`src/rtl/vga_timing_generator.sv`:
```
// VGA raster timing source: h/v counters, phase FSMs, syncs, active-video.
// Optional colour-bar output on rgb when VGA_TEST_PATTERN_EN is defined.
module vga_timing_generator #(
   parameter int H_ACTIVE = 640,
   parameter int H_FP     = 16,
   parameter int H_SYNC   = 96,
   parameter int H_BP     = 48,
   parameter int V_ACTIVE = 480,
   parameter int V_FP     = 10,
   parameter int V_SYNC   = 2,
   parameter int V_BP     = 33
) (
   input  logic        clk,
   input  logic        rst,
   input  logic        pix_ce,
   output logic [9:0]  h_count,
   output logic [9:0]  v_count,
   output logic        new_line,
   output logic        new_frame,
   output logic        hsync,
   output logic        vsync,
   output logic        video_on
`ifdef VGA_TEST_PATTERN_EN
   ,
   output logic [23:0] rgb
`endif
);

   localparam int H_TOTAL = H_ACTIVE + H_FP + H_SYNC + H_BP;
   localparam int V_TOTAL = V_ACTIVE + V_FP + V_SYNC + V_BP;

   if (H_TOTAL > 1024 || V_TOTAL > 1024) begin : g_bad_total
      $error("vga_timing_generator: H_TOTAL/V_TOTAL exceed 10-bit counters");
   end

   localparam logic [9:0] H_LAST = 10'(H_TOTAL - 1);
   localparam logic [9:0] H_FS   = 10'(H_ACTIVE);
   localparam logic [9:0] H_SS   = 10'(H_ACTIVE + H_FP);
   localparam logic [9:0] H_BS   = 10'(H_ACTIVE + H_FP + H_SYNC);
   localparam logic [9:0] V_LAST = 10'(V_TOTAL - 1);
   localparam logic [9:0] V_FS   = 10'(V_ACTIVE);
   localparam logic [9:0] V_SS   = 10'(V_ACTIVE + V_FP);
   localparam logic [9:0] V_BS   = 10'(V_ACTIVE + V_FP + V_SYNC);

   typedef enum logic [1:0] {
      ST_ACTIVE,
      ST_FRONT,
      ST_SYNC,
      ST_BACK
   } phase_t;

   logic [9:0] r_h_cnt, r_v_cnt;
   phase_t     r_h_st, r_v_st;
   logic       r_hsync, r_vsync, r_video;

   logic [9:0] w_h_nxt, w_v_nxt;
   logic       w_h_last, w_v_last;
   phase_t     w_h_st_nxt, w_v_st_nxt, w_v_st_eff;
   logic       w_video_nxt;

   // >= rather than == so a forced out-of-range count still wraps
   assign w_h_last = (r_h_cnt >= H_LAST);
   assign w_v_last = (r_v_cnt >= V_LAST);
   assign w_h_nxt  = w_h_last ? 10'd0 : r_h_cnt + 10'd1;
   assign w_v_nxt  = w_v_last ? 10'd0 : r_v_cnt + 10'd1;

   always_comb begin
      w_h_st_nxt = r_h_st;
      unique case (1'b1)
         (w_h_nxt == 10'd0): w_h_st_nxt = ST_ACTIVE;
         (w_h_nxt == H_FS):  w_h_st_nxt = ST_FRONT;
         (w_h_nxt == H_SS):  w_h_st_nxt = ST_SYNC;
         (w_h_nxt == H_BS):  w_h_st_nxt = ST_BACK;
         default: ;
      endcase
   end

   always_comb begin
      w_v_st_nxt = r_v_st;
      unique case (1'b1)
         (w_v_nxt == 10'd0): w_v_st_nxt = ST_ACTIVE;
         (w_v_nxt == V_FS):  w_v_st_nxt = ST_FRONT;
         (w_v_nxt == V_SS):  w_v_st_nxt = ST_SYNC;
         (w_v_nxt == V_BS):  w_v_st_nxt = ST_BACK;
         default: ;
      endcase
   end

   assign w_v_st_eff  = w_h_last ? w_v_st_nxt : r_v_st;
   assign w_video_nxt = (w_h_st_nxt == ST_ACTIVE) && (w_v_st_eff == ST_ACTIVE);

   always_ff @(posedge clk or negedge rst) begin
      if (!rst) begin
         r_h_cnt <= 10'd0;
         r_v_cnt <= 10'd0;
         r_h_st  <= ST_ACTIVE;
         r_v_st  <= ST_ACTIVE;
         r_hsync <= 1'b1;
         r_vsync <= 1'b1;
         r_video <= 1'b1;
      end else if (pix_ce) begin
         r_h_cnt <= w_h_nxt;
         r_h_st  <= w_h_st_nxt;
         r_hsync <= (w_h_st_nxt != ST_SYNC);
         r_video <= w_video_nxt;
         if (w_h_last) begin
            r_v_cnt <= w_v_nxt;
            r_v_st  <= w_v_st_nxt;
            r_vsync <= (w_v_st_nxt != ST_SYNC);
         end
      end
   end

   assign h_count   = r_h_cnt;
   assign v_count   = r_v_cnt;
   assign hsync     = r_hsync;
   assign vsync     = r_vsync;
   assign video_on  = r_video;
   assign new_line  = pix_ce & w_h_last;
   assign new_frame = new_line & w_v_last;

`ifdef VGA_TEST_PATTERN_EN
   localparam logic [9:0] BAR_W = 10'(H_ACTIVE / 8);

   logic [2:0]  w_bar;
   logic [23:0] w_color;
   logic [23:0] r_rgb;

   assign w_bar = 3'(w_h_nxt / BAR_W);

   always_comb begin
      w_color = 24'h000000;
      unique case (w_bar)
         3'd0: w_color = 24'hFFFFFF;
         3'd1: w_color = 24'hFFFF00;
         3'd2: w_color = 24'h00FFFF;
         3'd3: w_color = 24'h00FF00;
         3'd4: w_color = 24'hFF00FF;
         3'd5: w_color = 24'hFF0000;
         3'd6: w_color = 24'h0000FF;
         3'd7: w_color = 24'h000000;
      endcase
   end

   always_ff @(posedge clk or negedge rst) begin
      if (!rst) begin
         r_rgb <= 24'h000000;
      end else if (pix_ce) begin
         r_rgb <= w_video_nxt ? w_color : 24'h000000;
      end
   end

   assign rgb = r_rgb;
`endif

endmodule
```
`config.mk`:
```
export PLATFORM = asap7
export DESIGN_NAME = vga_timing_generator
export DESIGN_NICKNAME = d
export VERILOG_FILES = /design/src/rtl/vga_timing_generator.sv
export SDC_FILE = /design/constraint.sdc
export NUM_CORES = 1
export LEC_CHECK = 0
export ABC_AREA = 1
export BUFFER_PORTS_ARGS = -buffer_cell BUFx2_ASAP7_75t_R
export CELL_PAD_IN_SITES_DETAIL_PLACEMENT = 0
export CELL_PAD_IN_SITES_GLOBAL_PLACEMENT = 1
export CORE_MARGIN = 1
export CORE_UTILIZATION = 49
export CORNER = WC
export DETAILED_ROUTE_END_ITERATION = 8
export PLACE_DENSITY = 0.82
export SLEW_MARGIN = 10
export SYNTH_ARGS = -nofsm -noshare
export SYNTH_HDL_FRONTEND = slang
export SYNTH_SLANG_ARGS = --single-unit
```
`constraint.sdc`:
```
# times in ps, capacitances in fF
create_clock -name clk -period 947 [get_ports clk]
set_clock_uncertainty 20 [all_clocks]
set_input_delay 189.4 -clock clk [delete_from_list [all_inputs] [get_ports clk]]
set_output_delay 189.4 -clock clk [all_outputs]
set_load 0.5 [all_outputs]
```
`asap7_excerpts/config.mk`:
```
# Some lines of asap7/config.mk
# A value set with ?= is a default, which the design's own settings replace.
export DONT_USE_CELLS          = *x1p*_ASAP7* *xp*_ASAP7*
export DONT_USE_CELLS          += SDF* ICG*
export MIN_ROUTING_LAYER       ?= M2
export MIN_CLK_ROUTING_LAYER   ?= M4
export MAX_ROUTING_LAYER       ?= M7
```
`asap7_excerpts/tech.lef`:
```
# Some lines of asap7/lef/asap7_tech_1x_201209.lef
LAYER M2
  TYPE ROUTING ;
  DIRECTION HORIZONTAL ;
  WIDTH 0.018 ;
  PITCH 0.045 0.036 ;
END M2
LAYER M3
  TYPE ROUTING ;
  DIRECTION VERTICAL ;
  PITCH 0.036 ;
  WIDTH 0.018 ;
END M3
LAYER M4
  TYPE ROUTING ;
  DIRECTION HORIZONTAL ;
  PITCH 0.048 ;
  WIDTH 0.024 ;
END M4
LAYER M5
  TYPE ROUTING ;
  DIRECTION VERTICAL ;
  PITCH 0.048 ;
  WIDTH 0.024 ;
END M5
LAYER M6
  TYPE ROUTING ;
  DIRECTION HORIZONTAL ;
  PITCH 0.064 ;
  WIDTH 0.032 ;
END M6
LAYER M7
  TYPE ROUTING ;
  DIRECTION VERTICAL ;
  PITCH 0.064 ;
  WIDTH 0.032 ;
  TYPE ROUTING ;
  DIRECTION VERTICAL ;
END M7
# Some lines of asap7/lef/asap7sc7p5t_28_R_1x_220121a.lef
SITE asap7sc7p5t
  CLASS CORE ;
  SIZE 0.054 BY 0.270 ;
END asap7sc7p5t
```
`asap7_excerpts/setRC.tcl`:
```
# Some lines of asap7/setRC.tcl
# kohm/um and fF/um, for estimates until the routed wires are extracted.
set_layer_rc -layer M2 -resistance 4.62311E-02 -capacitance 1.84542E-01
set_layer_rc -layer M3 -resistance 3.63251E-02 -capacitance 1.53955E-01
set_layer_rc -layer M4 -resistance 2.03083E-02 -capacitance 1.89434E-01
set_layer_rc -layer M5 -resistance 1.93005E-02 -capacitance 1.71593E-01
set_layer_rc -layer M6 -resistance 1.18619E-02 -capacitance 1.76146E-01
set_layer_rc -layer M7 -resistance 1.25311E-02 -capacitance 1.47030E-01
set_wire_rc -signal -resistance 3.23151E-02 -capacitance 1.73323E-01
set_wire_rc -clock -resistance 5.13971E-02 -capacitance 1.44549E-01
```
`asap7_excerpts/cells.lib`:
```
/* Parts of the Liberty data used for synthesis and timing (excerpt, values as in the source). It
   holds, for a selection of cell families, the type with the most total area after synthesis. Some
   cells of the worst setup path after layout are included. Delay tables are given for some arcs of
   that path, cut to the rows and columns near its slews and loads. The other tables are samples,
   cut to their first index points. Units and nominal conditions, the same in each file, are given
   once. Everything else is left out. */
/* asap7/lib/NLDM/asap7sc7p5t_AO_RVT_SS_nldm_211120.lib.gz */
library (asap7sc7p5t_AO_RVT_SS_nldm_211120) {
  delay_model : table_lookup;
  capacitive_load_unit (1,ff);
  leakage_power_unit : "1pW";
  time_unit : "1ps";
  voltage_unit : "1V";
  nom_temperature : 100;
  nom_voltage : 0.63;
  operating_conditions (PVT_0P63V_100C) {
    process : 1;
    temperature : 100;
    voltage : 0.63;
  }
  lu_table_template (delay_template_7x7_x1) {
    variable_1 : input_net_transition;
    variable_2 : total_output_net_capacitance;
  }
  cell (AO21x1_ASAP7_75t_R) {
    area : 0.08748;
    pin (Y) {
      direction : output;
      function : "(A1 * A2) + (B)";
      max_capacitance : 46.08;
      timing () {
        related_pin : "A1";
        timing_sense : positive_unate;
        timing_type : combinational;
        cell_rise (delay_template_7x7_x1) {
          index_1 ("10, 20, 40");
          index_2 ("5.76, 11.52");
          values ( \
            "59.2217, 96.1066", \
            "61.6233, 98.5143", \
            "66.1337, 103.036" \
          );
        }
      }
    }
    pin (A1) {
      direction : input;
      capacitance : 0.514506;
    }
    pin (A2) {
      direction : input;
      capacitance : 0.528252;
    }
    pin (B) {
      direction : input;
      capacitance : 0.529141;
    }
  }
  cell (AOI21x1_ASAP7_75t_R) {
    area : 0.11664;
    leakage_power () {
      value : 1808.77;
    }
    pin (Y) {
      direction : output;
      function : "(!A1 * !B) + (!A2 * !B)";
      max_capacitance : 23.04;
    }
    pin (A1) {
      direction : input;
      capacitance : 1.02945;
    }
    pin (A2) {
      direction : input;
      capacitance : 0.885352;
    }
    pin (B) {
      direction : input;
      capacitance : 1.06635;
    }
  }
}
/* asap7/lib/NLDM/asap7sc7p5t_INVBUF_RVT_SS_nldm_220122.lib.gz */
library (asap7sc7p5t_INVBUF_RVT_SS_nldm_211120) {
  lu_table_template (delay_template_7x7_x1) {
    variable_1 : input_net_transition;
    variable_2 : total_output_net_capacitance;
  }
  cell (INVx3_ASAP7_75t_R) {
    area : 0.0729;
    pin (Y) {
      direction : output;
      function : "!A";
      max_capacitance : 92.16;
      timing () {
        related_pin : "A";
        timing_sense : negative_unate;
        timing_type : combinational;
        cell_fall (delay_template_7x7_x1) {
          index_1 ("20, 40");
          index_2 ("1.44, 2.88, 5.76, 11.52");
          values ( \
            "11.2209, 14.3869, 19.3142, 28.6378", \
            "14.9617, 19.5175, 26.2252, 36.3408" \
          );
        }
      }
    }
    pin (A) {
      direction : input;
      capacitance : 1.64217;
    }
  }
}
/* asap7/lib/NLDM/asap7sc7p5t_SEQ_RVT_SS_nldm_220123.lib */
library (asap7sc7p5t_SEQ_RVT_SS_nldm_220123) {
  lu_table_template (delay_template_7x7) {
    variable_1 : input_net_transition;
    variable_2 : total_output_net_capacitance;
  }
  power_lut_template (passive_power_template_7x1) {
    variable_1 : input_transition_time;
  }
  cell (DFFASRHQNx1_ASAP7_75t_R) {
    area : 0.37908;
    leakage_power () {
      value : 4004.39;
    }
    pin (QN) {
      direction : output;
      function : "IQN";
      max_capacitance : 46.08;
      timing () {
        related_pin : "CLK";
        timing_sense : non_unate;
        timing_type : rising_edge;
        cell_rise (delay_template_7x7) {
          index_1 ("40, 80, 160, 320");
          index_2 ("2.88, 5.76");
          values ( \
            "109.524, 131.846", \
            "120.426, 142.748", \
            "135.837, 158.144", \
            "157.338, 179.663" \
          );
        }
      }
    }
    pin (CLK) {
      direction : input;
      capacitance : 0.433982;
      internal_power () {
        when : "(!D * !RESETN * !SETN * !QN)";
        rise_power (passive_power_template_7x1) {
          index_1 ("5, 10, 20");
          values ( \
            "0.212268, 0.210696, 0.208206" \
          );
        }
      }
    }
    pin (D) {
      direction : input;
      capacitance : 0.527811;
    }
    pin (RESETN) {
      direction : input;
      capacitance : 0.704025;
    }
    pin (SETN) {
      direction : input;
      capacitance : 1.02641;
    }
    ff (IQN,IQNN) {
      clear : "!SETN";
      clocked_on : "CLK";
      next_state : "!D";
      preset : "!RESETN";
    }
  }
}
/* asap7/lib/NLDM/asap7sc7p5t_SIMPLE_RVT_SS_nldm_211120.lib.gz */
library (asap7sc7p5t_SIMPLE_RVT_SS_nldm_211120) {
  lu_table_template (delay_template_7x7_x1) {
    variable_1 : input_net_transition;
    variable_2 : total_output_net_capacitance;
  }
  power_lut_template (power_template_7x7_x1) {
    variable_1 : input_transition_time;
    variable_2 : total_output_net_capacitance;
  }
  cell (AND2x2_ASAP7_75t_R) {
    area : 0.08748;
    pin (Y) {
      direction : output;
      function : "(A * B)";
      max_capacitance : 92.16;
      timing () {
        related_pin : "B";
        timing_sense : positive_unate;
        timing_type : combinational;
        cell_fall (delay_template_7x7_x1) {
          index_1 ("20, 40, 80");
          index_2 ("1.44, 2.88, 5.76");
          values ( \
            "33.7086, 38.4094, 46.3877", \
            "40.9098, 45.5245, 53.4123", \
            "52.0512, 57.0897, 65.2995" \
          );
        }
      }
    }
    pin (A) {
      direction : input;
      capacitance : 0.447496;
    }
    pin (B) {
      direction : input;
      capacitance : 0.490388;
    }
  }
  cell (NAND2x1_ASAP7_75t_R) {
    area : 0.08748;
    leakage_power () {
      value : 1019.9;
    }
    pin (Y) {
      direction : output;
      function : "(!A) + (!B)";
      max_capacitance : 46.08;
      internal_power () {
        related_pin : "B";
        rise_power (power_template_7x7_x1) {
          index_1 ("5, 10, 20");
          index_2 ("0.72, 1.44, 2.88");
          values ( \
            "0.154834, 0.159677, 0.1632", \
            "0.148475, 0.154539, 0.158739", \
            "0.143537, 0.146808, 0.152931" \
          );
        }
      }
    }
    pin (A) {
      direction : input;
      capacitance : 0.924899;
    }
    pin (B) {
      direction : input;
      capacitance : 0.924444;
    }
  }
  cell (NAND2x2_ASAP7_75t_R) {
    area : 0.1458;
    pin (Y) {
      direction : output;
      function : "(!A) + (!B)";
      max_capacitance : 92.16;
      timing () {
        related_pin : "A";
        timing_sense : negative_unate;
        timing_type : combinational;
        cell_rise (delay_template_7x7_x1) {
          index_1 ("20, 40");
          index_2 ("1.44, 2.88");
          values ( \
            "20.1572, 24.9434", \
            "26.9107, 32.4294" \
          );
        }
      }
    }
    pin (A) {
      direction : input;
      capacitance : 1.79122;
    }
    pin (B) {
      direction : input;
      capacitance : 1.91095;
    }
  }
  cell (NOR2x1_ASAP7_75t_R) {
    area : 0.08748;
    pin (Y) {
      direction : output;
      function : "(!A * !B)";
      max_capacitance : 46.08;
      timing () {
        related_pin : "B";
        timing_sense : negative_unate;
        timing_type : combinational;
        cell_fall (delay_template_7x7_x1) {
          index_1 ("80, 160, 320");
          index_2 ("1.44, 2.88");
          values ( \
            "35.2207, 46.3748", \
            "48.4326, 64.1508", \
            "67.3051, 89.0294" \
          );
        }
      }
    }
    pin (A) {
      direction : input;
      capacitance : 0.940205;
    }
    pin (B) {
      direction : input;
      capacitance : 0.955654;
    }
  }
}
```
# == After elaboration in Yosys (flattened, before gate mapping) ==
# Cells that the tools add are included.
# word_totals
inputBits,3
ff_bits,27
word_cells,32
out_inout_bits,25
# classes
n_eq_ne,8
reduce_logical,6
muxes,5
addsub,2
bitwise_logic,2
magnitude_cmp,2
# ops
cell,n
"== test 10 bit, second input constant",3
"== test 10 x 9 -> 1 bit, second input constant",3
"adder 10 x 1 -> 10 bit, second input constant",2
">= comparator 10 bit, second input constant",2
logical NOT 10 bit,2
2-to-1 mux 10 bit,2
one-hot mux 2 bit (4 select lines),2
logical NOT 2 bit,2
"!= test 2 bit, second input constant",2
bitwise AND 1 bit,2
2-to-1 mux 2 bit,1
AND reduction 2 bit,1
logical AND 1 bit,1

# == Depth between registers and ports, before layout ==
# depth
depth_word,7
ltp_mapped,14
mapped_depth_nobuf,13

# == Least setup slack after synthesis ==
# Ideal clock, no wire load.
# synth_timing
path_type,flip-flop to output port
start,"register r_h_cnt[1], in the netlist h_count[1]"
end,output new_frame
path_stages_with_launch,10
n_path_buf,2
required_time_ps,737.6
setup_slack_ps,336.8
arrival_ps,400.8
path_cell_list,DFFASRHQNx1 > NOR2x2 > NAND2x2 > INVx3 > NAND2x2 > AO21x1 > BUFx6f > NOR2x1 > BUFx2 > AND2x2
# synth_between
elab_chain_cells,3
# synth_lines
item,line_no,rtl
"start, declared",52,"logic [9:0] r_h_cnt, r_v_cnt;"
"start signal, assigned",102,r_h_cnt <= w_h_nxt;
>= comparator 10 bit,62,assign w_h_last = (r_h_cnt >= H_LAST);
bitwise AND 1 bit,119,assign new_line = pix_ce & w_h_last;
net new_line,18,"output logic new_line,"
bitwise AND 1 bit,120,assign new_frame = new_line & w_v_last;
"end, declared",19,"output logic new_frame,"
# The timed path passes the listed nets, and every way through them passes these cells.

# == Final worst setup path ==
# layout_timing
start,"register r_h_cnt[1], in the netlist h_count[1]"
end,output new_frame
# layout_between
elab_chain_cells,3
# layout_lines
item,line_no
>= comparator 10 bit,62
bitwise AND 1 bit,119
bitwise AND 1 bit,120
# No other way between the ends.

# == Cells and area after synthesis, for the excerpt's cell types ==
# synth_cell_usage
lib_cell,n,total_area_um2
DFFASRHQNx1,27,10.235
NAND2x1,25,2.187
AOI21x1,16,1.866
NOR2x1,21,1.837
AO21x1,16,1.400
AND2x2,10,0.875
NAND2x2,4,0.583
INVx3,2,0.146
types not in the excerpt (25),101,9.127
all cells,222,28.256

# == Slew, load and delay along the final worst setup path ==
# Extracted parasitics: loads include the wires, and delays are computed at the effective capacitance, not at the whole load.
# layout_path_start
path_type,flip-flop to output port
launch_clk_at_ps,81.3
# layout_path_arcs
lib_cell,pins,edges,input_wire_delay_ps,in_slew_ps,load_cap_fF,arc_delay_ps
DFFASRHQNx1,CLK -> QN,rise -> rise,0.0,82.3,3.86,128.2
NOR2x2,B -> Y,rise -> fall,0.5,77.6,3.60,37.4
NAND2x2,A -> Y,fall -> rise,0.2,38.2,2.30,29.5
INVx3,A -> Y,rise -> fall,0.2,31.6,3.95,19.3
NAND2x2,B -> Y,fall -> rise,0.5,21.6,2.67,22.3
AO21x1,A1 -> Y,rise -> rise,0.1,32.6,9.54,87.5
NOR2x1,B -> Y,rise -> fall,2.4,148.1,1.74,49.5
AND2x2,B -> Y,fall -> fall,0.1,57.9,0.92,44.1
BUFx2,A -> Y,fall -> fall,0.1,14.0,0.63,28.1
# layout_path_end
arrival_ps,531.7
required_time_ps,737.6
setup_slack_ps,205.9

==> results.py <==
metrics = {
    "logic_synthesis": {
        "ys_seq_area_frac": 0.362,
        "avgSynthCellArea_um2": 0.127,
        "ys_seq_elements": 27,
        "synth_top_area_share": 0.362,
        "syn_inst": 222,
        "synth_area_leader_cell": "DFFASRHQNx1",
        "yosys-top-cells-area": "DFFASRHQNx1 (36%), NAND2x1 (7.7%), AOI21x1 (6.6%), NOR2x1 (6.5%), INVx1 (5.1%)",
        "ys_warn_count": 1,
        "yosysUniqueCellTypes": 33,
        "synth_area_um2": 28.3,
    },
    "routing": {
        "vias_per_cell": 6.09,
        "wl_m2_um": 223,
        "drc": 0,
        "wl_per_cell_um": 1.57,
        "vias": 1985,
        "detail-route-antenna-nets": 0,
        "m4_length_um": 47,
        "first_pass_iters": 2,
        "m3_length_um": 220,
        "wl_um": 511,
        "drtIter0Drc": 16,
    },
    "power": {
        "swShare": 0.427,
        "internal-power_mw": 0.0615,
        "p_comb_frac": 0.471,
        "clockPowerShare": 0.111,
        "p_switching_mw": 0.0461,
        "power_density_nw_per_um2": 3310,
        "p_leak_nw": 327,
        "pwr-share-seq": 0.418,
        "peakVddDrop_mv": 0.902,
    },
    "timing": {
        "post-route-min-period_ps": 741,
        "final-setup-viol-count": 0,
        "rsz0062_at_grt": "no",
        "fmax_mhz": 1350,
        "finalSetupTns_ps": 0,
        "worst_pin_slew_ps": 190,
        "slew_headroom": 0.406,
        "hold_viol_final": 0,
        "finalCritPeriodShare": 0.783,
        "finalMaxSlewViolations": 0,
    },
    "cts": {
        "clk_pin_slew_ps": 82,
        "clock_sinks": 27,
        "clockBufferDepth": 2,
        "cts_buffers": 3,
        "cts_post_setup_buffers_inserted": 0,
        "cts_tree": "built",
        "cts_resized": 0,
        "htreeDepth": 1,
        "clk_latency_ps": 82,
        "root_buffer": "BUFx2",
        "hold_buffers": 0,
    },
    "run": {
        "drv_cap": 0,
    },
    "die": {
        "die_area_um2": 92.0,
        "row_count": 27,
        "design.core.area_um2": 55.1,
        "initial_core_util": 0.513,
        "chipHeight_um": 9.59,
        "io_pins": 28,
        "die_width_um": 9.59,
    },
    "global_route": {
        "grt_pass1_vias": 1785,
        "grt_pass1_wl_um": 820,
        "track_usage": 0.0713,
        "grt-ovfl-total": 0,
        "grt_max_degree": 28,
    },
    "critical_path": {
        "cp-end-kind": "output pin",
        "path_class": "reg2out",
        "start_kind": "flop",
        "critical_path.max_fanout": 9,
        "required_ps": 738,
        "critPathArrivalTime_ps": 532,
    },
    "layout": {
        "final_cell_mix": "INVx1 (33), BUFx2 (31), DFFASRHQNx1 (27), TIEHIx1 (27), NAND2x1 (25)",
        "drive_gt1_frac": 0.268,
        "mostFrequentLayoutCell": "INVx1",
        "diodes": 0,
        "synthToLayoutAreaGrowth_pct": 15.4,
        "fin_util": 0.592,
        "final_nets": 276,
    },
    "placement": {
        "gp_congestion": 0.554,
        "portBuffers": 27,
        "dp_hpwl_um": 404,
    },
    "run_status": {
        "status": "finished, final reports clean",
    },
    "worst_hold_path": {
        "hp-class": "reg2reg",
    },
}
logic make-up (layout without fill, tap and decap cells):
logic type             after synthesis  after routing  share of synthesized area
AO/OA/AOI/OAI                       56             56                      0.216
XOR/XNOR                             6              6                     0.0341
AND/OR/NAND/NOR                     83             83                      0.292
other                                1             27                    0.00155
flip-flops                          27             27                      0.362
buffers and inverters               49             73                     0.0939
power groups by stage:
stage	Sequential, mW	Combinational [mW]	Clock, mW
finish	0.0451	0.0508	0.0120
global route	0.0457	0.0539	0.0126
CTS	0.0449	0.0511	0.0119
floorplan	0.0429	0.0431	0
detailed placement	0.0457	0.0510	0
global placement	0.0457	0.0508	0
critical path: stages (launching register included):
cell,delay (ps)
DFFASRHQNx1,128
NOR2x2,37
NAND2x2,30
INVx3,19
NAND2x2,22
AO21x1,88
NOR2x1,50
AND2x2,44
BUFx2,28
area by class of cell:
| type | instances | area, µm² |
|---|---|---|
| clock buffer | 3 | 0.219 |
| clock inverter | 1 | 0.0875 |
| fill | 343 | 22.5 |
| inverter | 41 | 1.94 |
| multi-input combinational | 145 | 15.3 |
| sequential | 27 | 10.2 |
| tap | 54 | 1.57 |
| tie | 27 | 1.18 |
| timing repair buffer | 28 | 2.04 |
per-stage QoR:
stage | std cells | area, µm² | setup WS, ps | hold slack, ps | power [mW]
2_1_floorplan | 248 | 29.4 | 337 | 60.4 | 0.0860
3_3_place_gp | 322 | 32.3 | 252 | 66.5 | 0.0964
3_5_place_dp | 322 | 32.3 | 249 | 67.5 | 0.0966
4_1_cts | 326 | 32.6 | 206 | 64.7 | 0.108
5_1_grt | 326 | 32.6 | 184 | 70.2 | 0.112
6_report | 326 | 32.6 | 206 | 65.2 | 0.108
Yosys cell counts:
cell type and number:
OR2x2 1, OA22x2 1, AO22x1 2, NAND3x2 1, XOR2x2 6, AOI22x1 1, BUFx2 5, TIEHIx1 1
AND2x2 10, OR3x1 1, NOR2x1 21, NOR2x2 3, INVx3 2, BUFx6f 1, NAND2x1 25, INVx2 6
OR5x1 1, AND4x1 2, OAI21x1 11, AOI21x1 16, INVx1 33, BUFx4f 1, DFFASRHQNx1 27, BUFx3 1
NOR3x1 4, OAI22x1 1, OR4x1 2, AO21x1 16, AO32x1 1, NAND2x2 4, OA21x2 5, OA211x2 2
AND3x1 8
path summary, 6_finish.rpt:
kind                            startpoint    endpoint  slack, ps  cells after the start
worst max-delay path            h_count[1]   new_frame        206                      8
worst min-delay path             r_h_st[0]   r_h_st[0]         65                      1
worst max register to register  h_count[1]       vsync        284                     10
worst min register to register   r_h_st[0]   r_h_st[0]         65                      1
max in group asynchronous              rst    video_on        707                      1
min in group asynchronous              rst  h_count[0]        105                      1
per-layer routing:
metal  vias up  part of all wire  global-route usage
M3         101              0.43               0.125
M7           -                 0                   0
M4          21             0.092              0.0178
M2        1086              0.44               0.186
M6           0                 0                   0
M1         777                 -                   -
M5           0             0.037              0.0233
registers in the layout, indices dropped and copies added, names as in the netlist:
register  flops
h_count      10
v_count      10
r_h_st        2
r_v_st        2
hsync         1
video_on      1
vsync         1
(Power assumes the default switching activity.)
